**src/rtl/add_arbiter_pkg.sv**
```systemverilog
// Shared definitions for the round-robin arbitrated adder: FSM encoding and
// the width of the completed-response counter.
package add_arbiter_pkg;

  typedef enum logic [1:0] {
    IDLE = 2'd0,
    EXEC = 2'd1,
    RESP = 2'd2
  } state_t;

  localparam int OPCNT_W = 16;

endpackage

```
**src/rtl/add_arbiter_carry_select.sv**
```systemverilog
// Carry-select adder built from 4-bit groups: each group precomputes its sum
// for both carry-in values and the incoming carry picks one.
module carry_select #(
  parameter int WIDTH = 32
) (
  input  logic [WIDTH-1:0] a,
  input  logic [WIDTH-1:0] b,
  input  logic             cin,
  output logic [WIDTH-1:0] sum,
  output logic             cout
);

  localparam int NG = WIDTH / 4;

  logic [4:0] s0;
  logic [4:0] s1;
  logic       carry;

  always_comb begin
    carry = cin;
    sum   = '0;
    s0    = '0;
    s1    = '0;
    for (int g = 0; g < NG; g++) begin
      s0 = {1'b0, a[4*g +: 4]} + {1'b0, b[4*g +: 4]};
      s1 = s0 + 5'd1;
      sum[4*g +: 4] = carry ? s1[3:0] : s0[3:0];
      carry = carry ? s1[4] : s0[4];
    end
    cout = carry;
  end

endmodule

```
**src/rtl/add_arbiter.sv**
```systemverilog
// Round-robin arbiter in front of one shared adder: grants one requester in
// IDLE, adds its latched operands in EXEC, and holds the result in RESP.
module add_arbiter
  import add_arbiter_pkg::*;
#(
  parameter int WIDTH = 32,
  parameter int NREQ  = 4,
  localparam int IDW  = $clog2(NREQ)
) (
  input  logic                  clk,
  input  logic                  rst_n,
  input  logic [NREQ-1:0]       req_valid,
  output logic [NREQ-1:0]       req_ready,
  input  logic [NREQ*WIDTH-1:0] req_a,
  input  logic [NREQ*WIDTH-1:0] req_b,
  output logic                  rsp_valid,
  input  logic                  rsp_ready,
  output logic [IDW-1:0]        rsp_id,
  output logic [WIDTH-1:0]      rsp_sum,
  output logic                  rsp_cout,
  output logic                  busy,
  output logic [OPCNT_W-1:0]    op_cnt
);

  // Handshakes: a transfer happens on a rising edge where valid and ready are
  // both high; ready never depends on anything but state, rr_ptr and valid,
  // and the response holds id/sum/cout steady until it is taken.

  state_t           state;
  state_t           state_next;
  logic [IDW-1:0]   rr_ptr;
  logic [IDW-1:0]   rr_next;
  logic [IDW-1:0]   grant_idx;
  logic             grant_found;
  logic [WIDTH-1:0] op_a;
  logic [WIDTH-1:0] op_b;
  logic [IDW-1:0]   op_id;
  logic [WIDTH-1:0] add_sum;
  logic             add_cout;
  logic             accept;
  logic             rsp_fire;
  int               pos;

  // Single round-robin search starting at rr_ptr and wrapping modulo NREQ.
  always_comb begin
    grant_found = 1'b0;
    grant_idx   = '0;
    pos         = 0;
    for (int k = 0; k < NREQ; k++) begin
      pos = int'(rr_ptr) + k;
      if (pos >= NREQ) pos = pos - NREQ;
      if (!grant_found && req_valid[pos]) begin
        grant_found = 1'b1;
        grant_idx   = IDW'(pos);
      end
    end
  end

  assign rr_next   = (grant_idx == IDW'(NREQ - 1)) ? '0 : grant_idx + 1'b1;
  assign accept    = (state == IDLE) && grant_found;
  assign rsp_fire  = (state == RESP) && rsp_ready;
  assign req_ready = accept ? (NREQ'(1) << grant_idx) : '0;
  assign rsp_valid = (state == RESP);
  assign busy      = (state != IDLE);

  always_comb begin
    state_next = state;
    case (state)
      IDLE:    if (grant_found) state_next = EXEC;
      EXEC:    state_next = RESP;
      RESP:    if (rsp_ready) state_next = IDLE;
      default: state_next = IDLE;
    endcase
  end

  carry_select #(.WIDTH(WIDTH)) u_add (
    .a    (op_a),
    .b    (op_b),
    .cin  (1'b0),
    .sum  (add_sum),
    .cout (add_cout)
  );

  always_ff @(posedge clk or negedge rst_n) begin
    if (!rst_n) begin
      state    <= IDLE;
      rr_ptr   <= '0;
      op_a     <= '0;
      op_b     <= '0;
      op_id    <= '0;
      rsp_sum  <= '0;
      rsp_cout <= 1'b0;
      rsp_id   <= '0;
      op_cnt   <= '0;
    end else begin
      state <= state_next;
      if (accept) begin
        op_a   <= req_a[grant_idx*WIDTH +: WIDTH];
        op_b   <= req_b[grant_idx*WIDTH +: WIDTH];
        op_id  <= grant_idx;
        rr_ptr <= rr_next;
      end
      if (state == EXEC) begin
        rsp_sum  <= add_sum;
        rsp_cout <= add_cout;
        rsp_id   <= op_id;
      end
      if (rsp_fire && (op_cnt != '1)) op_cnt <= op_cnt + 1'b1;
    end
  end

endmodule
```
**config.mk**
```make
export PLATFORM = asap7
export DESIGN_NAME = add_arbiter
export DESIGN_NICKNAME = d
export VERILOG_FILES = /design/src/rtl/add_arbiter_pkg.sv /design/src/rtl/add_arbiter_carry_select.sv /design/src/rtl/add_arbiter.sv
export SDC_FILE = /design/constraint.sdc
export NUM_CORES = 1
export LEC_CHECK = 0
export BUFFER_PORTS_ARGS = -buffer_cell BUFx3_ASAP7_75t_R
export CORE_ASPECT_RATIO = 1.2
export CORE_MARGIN = 2.5
export CORE_UTILIZATION = 40
export CORNER = BC
export CTS_BUF_LIST = BUFx2_ASAP7_75t_R BUFx4_ASAP7_75t_R BUFx8_ASAP7_75t_R
export CTS_CLUSTER_SIZE = 20
export DETAILED_ROUTE_END_ITERATION = 8
export PLACE_DENSITY = 0.66
export SYNTH_ARGS = -nofsm -noshare
export SYNTH_HDL_FRONTEND = slang
export SYNTH_SLANG_ARGS = --single-unit
```
**constraint.sdc**
```tcl
# times in ps, capacitances in fF
create_clock -name clk -period 1015 [get_ports clk]
set_clock_uncertainty 15 [all_clocks]
set_input_delay 50.75 -clock clk [delete_from_list [all_inputs] [get_ports clk]]
set_output_delay 50.75 -clock clk [all_outputs]
set_load 5 [all_outputs]
```
Word level (Yosys, flattened, before mapping)
Cells that the tools add are included.

storage, ports and cells
  register bits after elaboration = 121
  bits in latches = 0
  memory bits (writable) = 0
  memory bits (read-only) = 0
  input port bits = 263
  output and inout bits = 57
  logic and storage cells = 105
  memories kept = 0

cells by class
  add/subtract/negate cells = 24
  $mul = 0
  divide/modulo/power cells = 0
  $lt $le $gt $ge = 8
  equality and inequality tests = 6
  shifts and indexed selects = 3
  mux-type cells = 43
  bitwise gates (word level) = 0
  reductions and logical operators = 12

operators by type and width
  operator               count
  $shiftx 128x8->32      2
  $lt 32x4->1 const B    4
  $mux 32                4
  $add 4x4->5            8
  $add 5x1->5 const B    7
  $mux 4                 8
  $mux 1                 19
  $add 16x1->16 const B  1
  $ne 16x16->1 const B   1
  $mux 2                 7
  $sub 3x3->4 const B    3
  $ge 3x3->1 const B     3
  $bmux 1 s2             4
  $add 2x2->3 const B    2
  $logic_and 1x1->1      6
  $pmux 2 s3             1
  $eq 2x2->1 const B     2
  $shl 1x2->4 const A    1
  $sub 2x3->4 const B    1
  $add 2x1->3 const B    1
  $ge 2x3->1 const B     1
  $logic_not 1->1        3
  $add 2x1->2 const B    1
  $eq 2x1->1 const B     1
  other kinds (5)        5

Longest topological paths before layout
Gate-level depths: netlist (run 1).

  depth in word-level cells = 17
  depth in mapped cells = 16
  gate-level depth less buffers = 16

Cells and area by module
A second synthesis (run 1) with hierarchy kept.

unflattened totals
  cell total of the unflattened synthesis = 1,043
  area total of the unflattened synthesis = 132.445 um2

by module, submodules not included
  module        instances  cells each  area each (um2)  sequential area each (um2)
  add_arbiter   1          850         110.881          45.869
  carry_select  1          193         21.564           0.000

Worst setup path after synthesis (run 1)
No wires, ideal clock.

  path type = register -> register
  start = reg op_a[8]
  end = reg rsp_sum[17]
  library setup time = 14.8 ps
  data arrival time = 366.8 ps
  required time = 985.2 ps
  slack = 618.4 ps
  stages on the path, launching flop included = 17
  path buffers = 0
  period minus slack after synthesis = 396.6 ps
  cell sequence = DFFASRHQNx1 -> OR2x2 -> MAJx2 -> INVx1 -> FAx1 -> INVx1 -> FAx1 -> NOR2x1 -> NAND3x1 -> OR3x2 -> AO21x1 -> OR3x1 -> AND2x2 -> FAx1 -> XOR2x2 -> AND2x2 -> AO21x1

between the ends
  word-level cells in the longest chain between the ends = 5

ends and longest elaborated chain
  what                      RTL line                        source
  start: declaration        add_arbiter.sv:35               logic [WIDTH-1:0] op_a;
  start signal: assignment  add_arbiter.sv:98               op_a <= req_a[grant_idx*WIDTH +: WIDTH];
  $add 4x4->5 (*)           add_arbiter_carry_select.sv:25  s0 = {1'b0, a[4*g +: 4]} + {1'b0, b[4*g +: 4]};
  $add 5x1->5               add_arbiter_carry_select.sv:26  s1 = s0 + 5'd1;
  $mux 1 (*) (2 in a row)   add_arbiter_carry_select.sv:28  carry = carry ? s1[4] : s0[4];
  $mux 4 (*)                add_arbiter_carry_select.sv:27  sum[4*g +: 4] = carry ? s1[3:0] : s0[3:0];
  end signal: assignment    add_arbiter.sv:104              rsp_sum <= add_sum;
  end: declaration          add_arbiter.sv:19               output logic [WIDTH-1:0] rsp_sum,

Mark *: on every way between the ends. The rest lies on a longest branch, timed or not.
A chain may end at the register's enable or synchronous reset.

Final worst setup path (run 1)
  start = reg state[1]
  end = out req_ready[0]

between the ends
  word-level cells in the longest chain between the ends = 3

ends and longest elaborated chain
  what                      RTL line           source
  start: declaration        add_arbiter.sv:29  state_t state;
  start signal: assignment  add_arbiter.sv:96  state <= state_next;
  $logic_not 2->1           add_arbiter.sv:60  assign accept = (state == IDLE) && grant_found;
  $logic_and 1x1->1         add_arbiter.sv:60
  $mux 4                    add_arbiter.sv:62  assign req_ready = accept ? (NREQ'(1) << grant_idx) : '0;
  end: declaration          add_arbiter.sv:13  output logic [NREQ-1:0] req_ready,

Every way passes these cells.

==> results of run 1 <==
==> cells by family after synthesis <==
group | count (synthesis) | synth area share (%)
AOI/OAI and AO/OA | 275 | 23.9
xor gates and xnor gates | 38 | 4.91
adders and majority gates | 30 | 4.49
buffers and inverters | 187 | 8.03
DFF | 121 | 36.7
other | 1 | 0.0350
and+or+nand+nor | 302 | 21.9
==> what timing repair did <==
action,in CTS,in global routing
gates resized for setup,0,0
endpoints found under the hold margin,29,5
hold buffers,46,5
==> flip-flops by register name, summed over array words and instances, names as in the netlist <==
register  cells
rsp_id        2
rsp_cout      1
op_cnt       16
op_id         2
op_b         32
rsp_sum      32
op_a         32
rr_ptr        2
state         2
==> report_power, final <==
part	switching, uW	internal [uW]	total, uW
clock	81.2	89.7	171
sequential	75.0	309	384
combinational	538	542	1080
==> worst min-delay path by stage <==
stage	depth (start not counted)	end	from	slack, ps
floorplan	0	op_a[0]	rst_n	19
global placement	1	rsp_cout	rsp_cout	23
detailed placement	1	rsp_sum[26]	rsp_sum[26]	24
CTS	3	op_b[23]	req_b[23]	0.7
global route	3	op_a[29]	req_a[61]	0.1
finish	3	op_a[29]	req_a[61]	3
==> critical path: stages, from the launching register on <==
cell         delay, ps
DFFASRHQNx1         83
NAND3x2             79
INVx1               36
BUFx3               39
AND3x1              49
BUFx3               31
==> per-stage QoR <==
| step | setup slack, ps | cell area [um2] |
|---|---|---|
| CTS | 555 | 166 |
| global placement | 609 | 158 |
| finish | 553 | 166 |
| detailed placement | 600 | 158 |
| floorplan | 618 | 130 |
| global route | 533 | 166 |
==> routing by layer <==
| layer | GRT usage (%) | wire length, um |
|---|---|---|
| M7 | 0 | 0 |
| M6 | 0 | 0 |
| M5 | 6.40 | 460 |
| M4 | 5.98 | 606 |
| M3 | 15.8 | 1640 |
| M2 | 17.6 | 1300 |
==> placed cells by master (no fill, tap or decap), drive strengths merged <==
cell and n:
BUF 397, AND2 148, AO21 140, INV 137, DFFASRHQN 121, TIEHI 121
AO221 45, OR3 40, NAND2 39, AND3 36, AO22 29, FA 23
XNOR2 22, OA211 20, OA21 19, XOR2 16, OR2 11, OAI21 10
NOR2 9, MAJ 7, OR4 7, AOI21 5, AOI211 4, NAND3 4
AND4 3, NOR3 3, OR5 2, AO211 1, OAI22 1, AOI22 1
==> final cells by class <==
cell class | count | area, um2
sequential | 121 | 45.9
tap | 140 | 4.08
tie | 121 | 5.29
fill | 1719 | 138
clock buffer | 21 | 3.30
clock inverter | 11 | 1.08
inverter | 126 | 5.51
multi-input combinational | 645 | 69.2
timing repair buffer | 376 | 32.1
==> impl_metrics.csv, run 1 <==
group,metric,value,unit
synth,ys_top_cells_by_count,"AND2x2 (148), AO21x1 (138), INVx1 (126)",
routing,routed_via_density,6.79,
synth,synthTopCellsByArea,"DFFASRHQNx1 (37%), AND2x2 (10%), AO21x1 (9.7%), AO221x1 (5.3%), INVx1 (4.4%)",
routing,remaining_drc_errors,0,
routing,wire_per_inst,2.57,um
synth,synth_area_leader_cell,"DFFASRHQNx1",
placement,dp_hpwl,3310,um
routing,via_count,10600,
critical_path,crit_required,949,ps
layout,fin_cells,1561,
sta,setup_violations,0,
critical_path,r2r-end,"rsp_sum[17]",
global_route,track_usage,9.16,%
cts,postCtsSetupBuffers,0,
die,dieArea,515,um2
job,maxCapViolCount,0,
cts,cts_tree,"built",
critical_path,crit_type,"flop to output pin",
sta,fin_setup_tns,0,ps
cts,root_buffer,"BUFx4",
synth,synthesis.area,125,um2
critical_path,r2r_start,"op_a[8]",
critical_path,end_kind,"output pin",
die,pin_count,320,
pwr,vdd_drop_max,4.00,mV
die,die_y,24.4,um
pwr,p_total,1630,uW
routing,drt_wl_total,4010,um
critical_path,reg2reg_depth,16,
synth,yosys.cell_count.top_type,"AND2x2",
cts,clk_pin_slew,13,ps
routing,ant_nets,0,
cts,clkSinkCount,121,
critical_path,cp_max_fo,45,
critical_path,cp-startpoint,"state[1]",
min_path,hold_class,"input pin to flop",
synth,yosysWarningCount,1,
sta,fmax,2170,MHz
die,start_util,41.1,%
sta,maxSlewViolCount,0,
routing,drt-initial-drc-count,307,
sta,final_hold_viol_count,0,
synth,ys_seq_area_share,36.7,%
layout,syn_to_final_growth,33.2,%
sta,fin_crit_sh,45.5,%
synth,synthFlopType,"DFFASRHQNx1",
synth,synth_cells,954,
global_route,grt_max_degree,89,
pwr,power_density,9820,mW/mm2
sta,tightest_slew,252,ps
placement,port_buffers,319,
placement,place_congestion,0.572,
die,coreArea,304,um2
critical_path,regToRegSetupSlack,595,ps
cts,cts_max_level,4,
sta,whs,3.09,ps
die,die_x,21.1,um
synth,avgSynthCellArea,0.131,um2
critical_path,cp_data_arrival_time,396,ps
sta,slew_headroom,21.3,%
global_route,grt_pass1_wl,5850,um
cts,clkLatencyLatePin,60,ps
pwr,leakage,0.0939,uW
synth,synth-async-reset-ratio,100,%
sta,finalCriticalPeriod,462,ps
cts,cts_made_buffers,17,
critical_path,critical_path.startpoint_type,"flop",
layout,nets,1694,
cts,cts_buffer_depth,2,
global_route,grt_overflow,0,
synth,ys_types,35,
placement,dp.cells,1478,
routing,first_pass_iters,4,
run_status,status,"finished clean",
synth,ys_seq_elements,121,
global_route,grt_pass1_vias,9896,
die,placementRows,70,
sta,rsz0062_at_grt,"false",
layout,antenna_cells,0,
layout,finalCoreUtilization,54.7,%
layout,drive_gt1_share,46.5,%
critical_path,cp-endpoint,"req_ready[0]",
synth,synth_top_cell_area_share,36.7,%
Power figures use the tool's default switching activity.
==> run 2: changes to the inputs <==
- clock period: 1015 -> 438 ps (I/O delays scaled with it)
==> run 2 against run 1 <==
  * Wire length is 5.2% higher
  * Sequential power is 130% higher
  * Hold slack worse by 3.0 ps
  * Final cell count is 14% higher
  * Clock-buffer cell count is 1 lower
  * Combinational power grew to 2.6 times the previous value
  * Via count is 8.3% higher
  * Sequential share of layout area is 2.4 points lower
  * Cell area is 9.3% higher
  * Non-clock buffer count is 211 higher
  * Largest cell class unchanged
  * Global-route usage is 0.51 points higher
==> impl_metrics.csv, run 2 (synthesis results as in run 1) <==
group,metric,value,unit
sta,whs,0.0412,ps
die,placementRows,70,
cts,postCtsSetupBuffers,0,
pwr,power_density,22300,mW/mm2
cts,clkSinkCount,121,
critical_path,crit_required,466,ps
critical_path,regToRegSetupSlack,17,ps
cts,root_buffer,"BUFx4",
sta,finalCriticalPeriod,421,ps
critical_path,r2r-end,"rsp_sum[17]",
sta,rsz0062_at_grt,"false",
cts,clkLatencyLatePin,60,ps
cts,cts_buffer_depth,2,
routing,via_count,11500,
run_status,status,"finished clean",
critical_path,crit_type,"flop to flop",
global_route,grt_overflow,0,
critical_path,end_kind,"flop",
critical_path,cp_data_arrival_time,449,ps
job,maxCapViolCount,0,
sta,fin_crit_sh,96.1,%
sta,setup_violations,0,
cts,cts_made_buffers,17,
critical_path,reg2reg_depth,16,
die,coreArea,304,um2
routing,drt-initial-drc-count,255,
routing,wire_per_inst,2.38,um
cts,ctsResizeCount,0,
layout,mostFrequentLayoutCell,"BUFx3",
pwr,leakage,0.104,uW
die,start_util,41.1,%
critical_path,critical_path.startpoint_type,"flop",
routing,drt_wl_total,4220,um
sta,fmax,2380,MHz
layout,antenna_cells,0,
die,dieArea,515,um2
sta,final_hold_viol_count,0,
critical_path,cp-endpoint,"rsp_sum[17]",
critical_path,r2r_start,"op_a[8]",
cts,clk_pin_slew,12,ps
sta,tightest_slew,206,ps
die,pin_count,320,
pwr,p_total,4060,uW
routing,remaining_drc_errors,0,
global_route,grt_pass1_wl,6220,um
layout,final_cell_mix,"BUFx3 (327), BUFx2 (257), AND2x2 (148)",
placement,place_congestion,0.564,
cts,cts_max_level,4,
critical_path,cp-startpoint,"op_a[8]",
layout,largestRegisters,"op_a x32, op_b x32, rsp_sum x32",
routing,first_pass_iters,4,
pwr,vdd_drop_max,9.67,mV
cts,cts_tree,"built",
sta,slew_headroom,35.5,%
critical_path,cp_max_fo,4,
layout,syn_to_final_growth,45.6,%
sta,maxSlewViolCount,0,
global_route,track_usage,9.67,%
global_route,grt_max_degree,94,
global_route,grt_pass1_vias,11000,
cts,cts_hold_buffers,254,
placement,dp_hpwl,3310,um
layout,drive_gt1_share,53.4,%
routing,routed_via_density,6.48,
routing,ant_nets,0,
sta,fin_setup_tns,0,ps
die,die_y,24.4,um
min_path,hold_class,"input pin to async pin",
layout,nets,1905,
die,die_x,21.1,um
placement,port_buffers,319,
## run 2: cell count changes in the layout (fill, tap and decap cells not counted)
cell | before | now
BUFx3 | 325 | 327
INVx2 | 0 | 4
INVx5 | 8 | 2
BUFx8 | 17 | 18
INVx4 | 3 | 2
BUFx2 | 54 | 257
BUFx6f | 0 | 4
INVx3 | 0 | 4
## run 2: power by group
part | switching [uW] | internal (uW)
registers | 164 | 716
clock network | 175 | 208
logic | 1330 | 1470
## run 2: area by class of cell
cell class / instances / area (um2)
clock buffers: 20 / 3.32
clock inverters: 12 / 0.904
fillers: 1631 / 122
inverters: 126 / 5.51
multi-input cells: 645 / 69.2
flip-flops and latches: 121 / 45.9
well taps: 140 / 4.08
tie cells: 121 / 5.29
repair buffers: 587 / 47.9
## run 2: per-layer routing
| metal | vias to the layer above | track usage [%] | wire, um |
|---|---|---|---|
| M1 | 4382 | - | - |
| M2 | 6038 | 18.7 | 1340 |
| M3 | 856 | 17.7 | 1820 |
| M4 | 210 | 5.87 | 642 |
| M5 | 2 | 5.80 | 417 |
| M6 | 2 | 0 | 0 |
| M7 | - | 0 | 1 |
## run 2: worst max-delay path, cell delays in order, from the launching register on
cell and delay, ps:
DFFASRHQNx1 55, OR2x2 24, MAJx2 19, INVx1 9, FAx1 14, INVx1 12
FAx1 62, NOR2x1 18, NAND3x1 9, OR3x2 26, AO21x1 23, OR3x1 30
AND2x2 20, FAx1 16, XOR2x2 28, AND2x2 14, AO21x1 12
## run 2: metrics by stage
stage	setup slack [ps]	utilization [%]	instances	area [um2]
6_report	17.1	59.8	1772	182
5_1_grt	4.78	59.8	1772	182
4_1_cts	19.0	59.8	1770	182
2_1_floorplan	41.4	-	1074	130
3_5_place_dp	22.3	52.3	1484	159
3_3_place_gp	31.7	52.3	1484	159
## run 2: worst min-delay path by stage
stage / startpoint / end / slack, ps / cells past startpoint
CTS: rst_n / op_cnt[6] / 0.1 / 3
detailed placement: req_b[5] / op_b[5] / 22 / 2
global route: req_b[2] / op_b[2] / 0.1 / 5
floorplan: rst_n / op_a[0] / -10 / 0
global placement: req_a[0] / op_a[0] / 22 / 2
finish: rst_n / op_cnt[6] / 0.04 / 4
